$ cat config.mk
export PLATFORM = asap7
export DESIGN_NAME = uart_rx_path
export DESIGN_NICKNAME = d
export VERILOG_FILES = /design/src/rtl/uart_rx_path.sv
export SDC_FILE = /design/constraint.sdc
export NUM_CORES = 1
export LEC_CHECK = 0
export ABC_AREA = 1
export BUFFER_PORTS_ARGS = -buffer_cell BUFx2_ASAP7_75t_R
export CAP_MARGIN = 30
export CORE_MARGIN = 1.2
export CORE_UTILIZATION = 60
export CORNER = BC
export CTS_BUF_LIST = BUFx16f_ASAP7_75t_R
export DETAILED_ROUTE_END_ITERATION = 6
export PLACE_DENSITY = 0.88
export REMOVE_ABC_BUFFERS = 1
export SETUP_SLACK_MARGIN = 20.0
export SLEW_MARGIN = 10
export SYNTH_ARGS = -nofsm -noshare
export SYNTH_HDL_FRONTEND = slang
export SYNTH_SLANG_ARGS = --single-unit
$ cat constraint.sdc
# times in ps, capacitances in fF
create_clock -name clk -period 635 [get_ports clk]
set_input_delay 127 -clock clk [delete_from_list [all_inputs] [get_ports clk]]
set_output_delay 127 -clock clk [all_outputs]
set_load 0.5 [all_outputs]
$ cat src/rtl/uart_rx_path.sv
// UART receive path: baud tick generator, 16x-oversampling deserializer with optional parity, FWFT RX FIFO.
// Optional macro UART_RX_LEVEL_EN adds a `level` output with the FIFO occupancy.
module uart_rx_path #(
  parameter int DATA_WIDTH  = 8,
  parameter int ADDR_WIDTH  = 4,
  parameter int PARITY_EN   = 1,
  parameter int PARITY_TYPE = 0
) (
  input  logic                  clk,
  input  logic                  rst_n,
  input  logic [31:0]           divisor,
  input  logic                  rx,
  input  logic                  rd_en,
  output logic [DATA_WIDTH-1:0] dout,
  output logic                  full,
  output logic                  empty,
  output logic                  rx_busy,
  output logic                  rx_error,
  output logic                  rx_overrun,
  output logic                  baud_en,
  output logic                  baud_en_16x
`ifdef UART_RX_LEVEL_EN
  ,
  output logic [ADDR_WIDTH:0]   level
`endif
);

  localparam int DEPTH = 1 << ADDR_WIDTH;
  localparam int BCW   = (DATA_WIDTH > 1) ? $clog2(DATA_WIDTH) : 1;
  localparam logic [BCW-1:0]      BIT_LAST = BCW'(DATA_WIDTH - 1);
  localparam logic [ADDR_WIDTH:0] CNT_FULL = (ADDR_WIDTH + 1)'(DEPTH);
  localparam logic PAR_ON  = (PARITY_EN != 0);
  localparam logic PAR_ODD = (PARITY_TYPE != 0);

  typedef enum logic [2:0] {S_IDLE, S_START, S_DATA, S_PARITY, S_STOP} state_t;

  // Baud generator
  logic [31:0] div_cnt;
  logic [31:0] div_last;
  logic [3:0]  sub_cnt;
  logic        tick16;

  // >= rather than == so a divisor lowered mid-count still wraps on the next cycle
  assign div_last = (divisor <= 32'd1) ? '0 : divisor - 32'd1;
  assign tick16   = !rst_n && (div_cnt >= div_last);

  always_ff @(posedge clk or posedge rst_n) begin
    if (rst_n) begin
      div_cnt <= '0;
      sub_cnt <= '0;
    end else if (tick16) begin
      div_cnt <= '0;
      sub_cnt <= sub_cnt + 4'd1;
    end else begin
      div_cnt <= div_cnt + 32'd1;
    end
  end

  assign baud_en_16x = tick16;
  assign baud_en     = tick16 && (sub_cnt == 4'hF);

  // rx synchronizer
  logic rx_meta;
  logic rx_s;

  always_ff @(posedge clk or posedge rst_n) begin
    if (rst_n) begin
      rx_meta <= 1'b1;
      rx_s    <= 1'b1;
    end else begin
      rx_meta <= rx;
      rx_s    <= rx_meta;
    end
  end

  // Receive FSM
  state_t                state, state_n;
  logic [3:0]            tick_cnt, tick_cnt_n;
  logic [BCW-1:0]        bit_cnt, bit_cnt_n;
  logic [DATA_WIDTH-1:0] shreg, shreg_n;
  logic                  par_bit, par_bit_n;
  logic                  sample;
  logic                  frame_done;
  logic                  frame_bad;

  always_ff @(posedge clk or posedge rst_n) begin
    if (rst_n) begin
      state    <= S_IDLE;
      tick_cnt <= '0;
      bit_cnt  <= '0;
      shreg    <= '0;
      par_bit  <= 1'b0;
    end else begin
      state    <= state_n;
      tick_cnt <= tick_cnt_n;
      bit_cnt  <= bit_cnt_n;
      shreg    <= shreg_n;
      par_bit  <= par_bit_n;
    end
  end

  always_comb begin
    state_n    = state;
    tick_cnt_n = tick_cnt;
    bit_cnt_n  = bit_cnt;
    shreg_n    = shreg;
    par_bit_n  = par_bit;
    frame_done = 1'b0;
    frame_bad  = 1'b0;
    sample     = tick16 && (tick_cnt == ((state == S_START) ? 4'd7 : 4'd15));

    if (state != S_IDLE && tick16)
      tick_cnt_n = sample ? '0 : tick_cnt + 4'd1;

    case (state)
      S_IDLE: begin
        if (!rx_s) begin
          state_n    = S_START;
          tick_cnt_n = '0;
        end
      end
      S_START: begin
        if (sample) begin
          if (rx_s) begin
            state_n = S_IDLE;
          end else begin
            state_n   = S_DATA;
            bit_cnt_n = '0;
          end
        end
      end
      S_DATA: begin
        if (sample) begin
          shreg_n = {rx_s, shreg[DATA_WIDTH-1:1]};
          if (bit_cnt == BIT_LAST)
            state_n = PAR_ON ? S_PARITY : S_STOP;
          else
            bit_cnt_n = bit_cnt + 1'b1;
        end
      end
      S_PARITY: begin
        if (sample) begin
          par_bit_n = rx_s;
          state_n   = S_STOP;
        end
      end
      S_STOP: begin
        if (sample) begin
          state_n    = S_IDLE;
          frame_done = 1'b1;
          frame_bad  = !rx_s || (PAR_ON && ((^shreg ^ par_bit) != PAR_ODD));
        end
      end
      default: state_n = S_IDLE;
    endcase
  end

  assign rx_busy = (state != S_IDLE);

  // FIFO
  logic [DATA_WIDTH-1:0] mem [DEPTH];
  logic [ADDR_WIDTH-1:0] wr_ptr, rd_ptr;
  logic [ADDR_WIDTH:0]   count;
  logic                  full_i, empty_i, good, do_wr, do_rd;

  assign full_i  = (count == CNT_FULL);
  assign empty_i = (count == '0);
  assign good    = frame_done && !frame_bad;
  assign do_rd   = rd_en && !empty_i;
  // a pop in the same cycle frees the slot, so a full FIFO still accepts the byte
  assign do_wr   = good && (!full_i || do_rd);

  assign rx_error   = frame_done && frame_bad;
  assign rx_overrun = good && full_i && !do_rd;

  always_ff @(posedge clk or posedge rst_n) begin
    if (rst_n) begin
      wr_ptr <= '0;
      rd_ptr <= '0;
      count  <= '0;
    end else begin
      if (do_wr) wr_ptr <= wr_ptr + 1'b1;
      if (do_rd) rd_ptr <= rd_ptr + 1'b1;
      case ({do_wr, do_rd})
        2'b10:   count <= count + 1'b1;
        2'b01:   count <= count - 1'b1;
        default: count <= count;
      endcase
    end
  end

  always_ff @(posedge clk) begin
    if (do_wr) mem[wr_ptr] <= shreg;
  end

  assign dout  = empty_i ? '0 : mem[rd_ptr];
  assign full  = full_i;
  assign empty = empty_i;

`ifdef UART_RX_LEVEL_EN
  assign level = count;
`endif

endmodule

Word level (Yosys, flattened, before mapping) --
Memories as Yosys holds them, arrays and structs flattened. Cells that the tools add are included.
Word-level totals: memories kept 1, input port bits 36, output and inout bits 15, word-level logic and storage cells 99, memory bits (writable) 128, bits in registers 70
Operators by class: bitwise operators 1, $lt $le $gt $ge 2, reduce and logical (&&, ||, !) cells 28, $add $sub $neg 9, multiplexer cells 28, equality and inequality tests 18
Memory list:
- mem | words 16, bits a word 8, read ports 1, clocked after memory_dff 0, wr ports 1, RTL line 161 | logic [DATA_WIDTH-1:0] mem [DEPTH];
Operators with widths (number):
- 32-bit 2-to-1 mux | 2
- 32-bit by 1-bit adder with 32-bit output, second input constant | 1
- 32-bit >= comparator | 1
- 32-bit by 1-bit <= comparator with 1-bit output, second input constant | 1
- 32-bit by 1-bit subtractor with 32-bit output, second input constant | 1
- 3-bit 2-to-1 mux | 10
- 4-bit 2-to-1 mux | 5
- 4-bit by 1-bit adder with 4-bit output, second input constant | 4
- 2-bit inequality test, second input constant | 8
- 3-bit case mux with 5 select lines | 1
- 1-bit logical AND | 10
- 5-bit case mux with 2 select lines | 1
- 8-bit 2-to-1 mux | 1
- 8-bit parity | 1
- 3-bit by 2-bit equality test with 1-bit output, second input constant | 2
- 3-bit equality test, second input constant | 2
- 1-bit logical NOT | 6
- 1-bit 2-to-1 mux | 6
- 3-bit case mux with 2 select lines | 1
- 6-bit AND reduction | 1
- 5-bit by 1-bit adder with 5-bit output, second input constant | 1
- 5-bit equality test, second input constant | 1
- 5-bit logical NOT | 1
- 5-bit AND reduction | 1
- other kinds (14) | 17

Logic depth before layout (Yosys ltp) --
depth after elaboration 12, gate-level depth with buffers 25, gate-level depth less buffers 23

Least setup slack after synthesis --
Ideal clock, no wire load.
path type input to output, start point input divisor[12], end point output baud_en, path buffers 2, data required time 508.0 ps, stages on the path 20, data arrival time 430.5 ps, slack 77.5 ps, path through BUFx3 > NOR2x1 > NAND2x1 > NOR2x2 > NAND2x2 > NOR2x2 > INVx4 > BUFx4f > OAI21x1 > NAND2x1 > NAND2x1 > NOR3x1 > NAND2x1 > OAI21x1 > NAND2x1 > NAND2x1 > OAI21x1 > NOR2x1 > AND3x1 > AND2x2
On the way: longest elaborated chain between the ends 5, elaborated cells between the ends (all ways) 6, those cells by class add/sub (1); order compare (2); mux (1); reduce/logical (2)
Ends and longest elaborated chain:
- from (decl) | RTL line 11 | input logic [31:0] divisor,
- 32-bit by 1-bit subtractor with 32-bit output / 32-bit by 1-bit <= comparator with 1-bit output (equally long branches) | RTL line 44 | assign div_last = (divisor <= 32'd1) ? '0 : divisor - 32'd1;
- 32-bit 2-to-1 mux (*) | RTL line 44
- 32-bit >= comparator (*) | RTL line 45 | assign tick16 = !rst_n && (div_cnt >= div_last);
- 1-bit logical AND (*) | RTL line 45
- 1-bit logical AND (*) | RTL line 60 | assign baud_en = tick16 && (sub_cnt == 4'hF);
- to (decl) | RTL line 20 | output logic baud_en,
Mark *: on every way between the ends. The rest lies on a longest branch, timed or not.

Worst setup path after layout --
start point input divisor[1], end point output baud_en
Same word-level chain as after synthesis.

==> run summary <==
N_diodes: 0
Syn_area_per_cell: 0.1232 um^2
Ys async rst share: 35.35%
Final hold vios: 0
HP Class: reg2reg
Gr ovfl total: 0
Design Area, Final: 202.7 um^2
RSZ-0062 raised after global routing: no
Leakage: 0.1236 uW
Synth Warn #: 1
Die X: 20.08 um
Max transition margin: 41.43%
Core footprint: 304.2 um^2
Sequential Power Share: 32.4%
Slew Limit Fails: 0
Largest net degree at the start of global routing: 58
Clk pin slew, worst setup/hold paths: 10 ps
Area share of the largest cell type after synthesis: 19.89%
Endpoints failing setup: 0
Arr. time, crit path: 473 ps
First-pass GRT wire length: 5.721 mm
Post-cts resize count: 0
Share of cells above drive strength 1: 16.29%
DRC Markers: 0
Final Skew: 6.417 ps
Psw: 458.5 uW
Crit path launch type: input port
Clk Latency, worst-skew pair: 50 ps
Post-synthesis cell area: 187.6 um^2
Most frequent cells in the layout: 293 x OAI21x1, 251 x INVx1, 177 x AO21x1, 133 x NAND2x1, 128 x DFFHQNx1
Max VDD drop: 0.005030 V
Final Cycle Share: 94.51%
Starting DRT DRC Count: 286
Syn-to-layout area delta: 8.034%
Die Area: 403.4 um^2
Switching part of the total: 32.61%
Site row count: 64
Die Ht: 20.08 um
Pwr dens: 6935 nW/um^2
Vias in the first global route: 11971
Tmin final: 600.1 ps
Unique cell type count in the Yosys netlist: 39
Cell internal pwr: 947.3 uW
Post-Syn Instances: 1523
Clock power share: 36.0%
WL/cell: 2.013 um
Placed Area: 194.0 um^2
Synth area leader: DFFHQNx1
Total CTS buffers: 17
Design Power: 1406 uW
Status: finished, final reports clean
Fmax: 1666 MHz
Via-per-instance ratio: 7.366
Buffers added on ports: 50
# H-tree levels: 4
Root Driver: BUFx16f
Top FF cell, synth: DFFHQNx1
Clk sinks: 198
Comb pwr share: 31.5%
Sequential area share after synthesis: 34.03%
Top-Level Pins: 51
Routability cong.: 0.5678
Number of max-cap violations: 0
Data required time of the worst path: 508 ps
Most common cell after layout, fill and taps aside: OAI21x1
Worst slew pin tran: 187.4 ps
Nets@finish: 1645
GRT Total Usage: 10.59%
Synth area leaders: DFFHQNx1 20%, OAI21x1 18%, DFFASRHQNx1 14%
Antenna Nets Post-Route: 0
Drt pass-1 iters: 4
Clock buffer depth: 2
Max FO, Critical Path: 6
CP Class: in2out
CP endpoint kind: primary output
Detailed Route WL: 3.520 mm
Number of synthesized register bits: 198
CTS tree: built
Total number of vias: 12883
Final HPWL DP: 2.504 mm
Initial Util: 61.69%
## power by group through the flow
| stage | Combinational (uW) | Clock (uW) | Sequential (uW) |
|---|---|---|---|
| 2_1_floorplan | 331 | 0 | 492 |
| 3_3_place_gp | 436 | 0 | 467 |
| 3_5_place_dp | 438 | 0 | 468 |
| 4_1_cts | 441 | 508 | 456 |
| 5_1_grt | 460 | 522 | 456 |
| 6_report | 443 | 506 | 456 |
## per-layer routing
layer	global-route usage, %	wire length [um]	up-vias
M1	-	-	5026
M2	24.68	1254	7075
M3	22.80	1850	726
M4	1.845	353	56
M5	1.771	60	0
M6	0	0	0
M7	0	0	-
## critical path: stages
cell and delay, ps:
BUFx2 15, NOR2x2 18, NAND2x1 16, NOR2x1 28
NAND2x2 24, NOR2x1 12, NAND2x1 18, NAND2x1 18
INVx1 12, OAI21x1 8, NAND2x1 12, NOR2x1 13
NAND2x1 17, NOR2x1 15, NAND2x1 13, NOR2x1 11
OAI21x1 23, NOR2x1 19, AND3x1 17, AND2x2 16
BUFx2 12
## final cells by class
type                            instances  area (um^2)
Multi-Input combinational cell        988        106.3
Tie cell                               70        3.062
Sequential cell                       198        63.86
Fill cell                            1433        101.5
Tap cell                              128        3.732
Timing Repair Buffer                   79        6.415
Clock inverter                         12        1.706
Inverter                              254        11.26
Clock buffer                           20        6.415
## synthesized netlist by cell type (9+ instances only)
cell         instances
NAND3x1             21
NAND2x1            133
NOR2x2              14
AND2x2              24
OA21x2              31
AOI21x1             49
NOR2x1              85
OAI21x1            293
DFFHQNx1           128
XOR2x2              40
AO32x1               9
BUFx2               73
INVx1              250
DFFASRHQNx1         70
AO21x1             177
NAND2x2             23
AND3x1              48
## cells by family after synthesis
family | after synthesis | synth area share [%]
compound gates | 563 | 32.07
simple gates | 373 | 20.17
buf+inv | 336 | 9.308
flops | 198 | 34.03
xor+xnor | 46 | 3.939
fa+ha+maj | 6 | 0.4584
other cells | 1 | 0.02331
## path summary, 6_finish.rpt
kind | startpoint | end | slack (ps) | cells after the start
worst max-delay path | divisor[1] | baud_en | 35 | 21
worst min-delay path | rx_meta$_DFF_PP1_ | rx_s$_DFF_PP1_ | 31 | 1
worst max register to register | div_cnt[0]$_DFF_PP0_ | div_cnt[24]$_DFF_PP0_ | 200 | 20
worst min register to register | rx_meta$_DFF_PP1_ | rx_s$_DFF_PP1_ | 31 | 1
max in group asynchronous | rst_n | rx_s$_DFF_PP1_ | 410 | 3
min in group asynchronous | rst_n | div_cnt[0]$_DFF_PP0_ | 97 | 2
## stage by stage
step | cells | setup WS (ps) | TNS, ps | hold slack [ps] | util [%]
finish | 1749 | 34.88 | 0 | 31.20 | 66.64
CTS | 1742 | 23.69 | 0 | 31.23 | 66.44
global placement | 1708 | 31.46 | 0 | 31.24 | 63.67
detailed placement | 1710 | 26.56 | 0 | 31.14 | 63.77
global route | 1749 | 20.11 | 0 | 32.28 | 66.64
floorplan | 1510 | -38.79 | -1421 | 30.83 | -
## registers in the layout, indices dropped and copies added, names as in the netlist
signal / flops
tick_cnt: 4
wr_ptr: 4
shreg: 8
sub_cnt: 4
div_cnt: 32
bit_cnt: 3
mem: 128
rx_meta: 1
rd_ptr: 4
state: 3
count: 5
rx_s: 1
par_bit: 1
## timing repair
item | 4_1_cts | 5_1_grt
hold buffers | 0 | 0
setup endpoints to repair | 0 | 1
setup buffers | 0 | 7
Power figures use the tool's default switching activity.
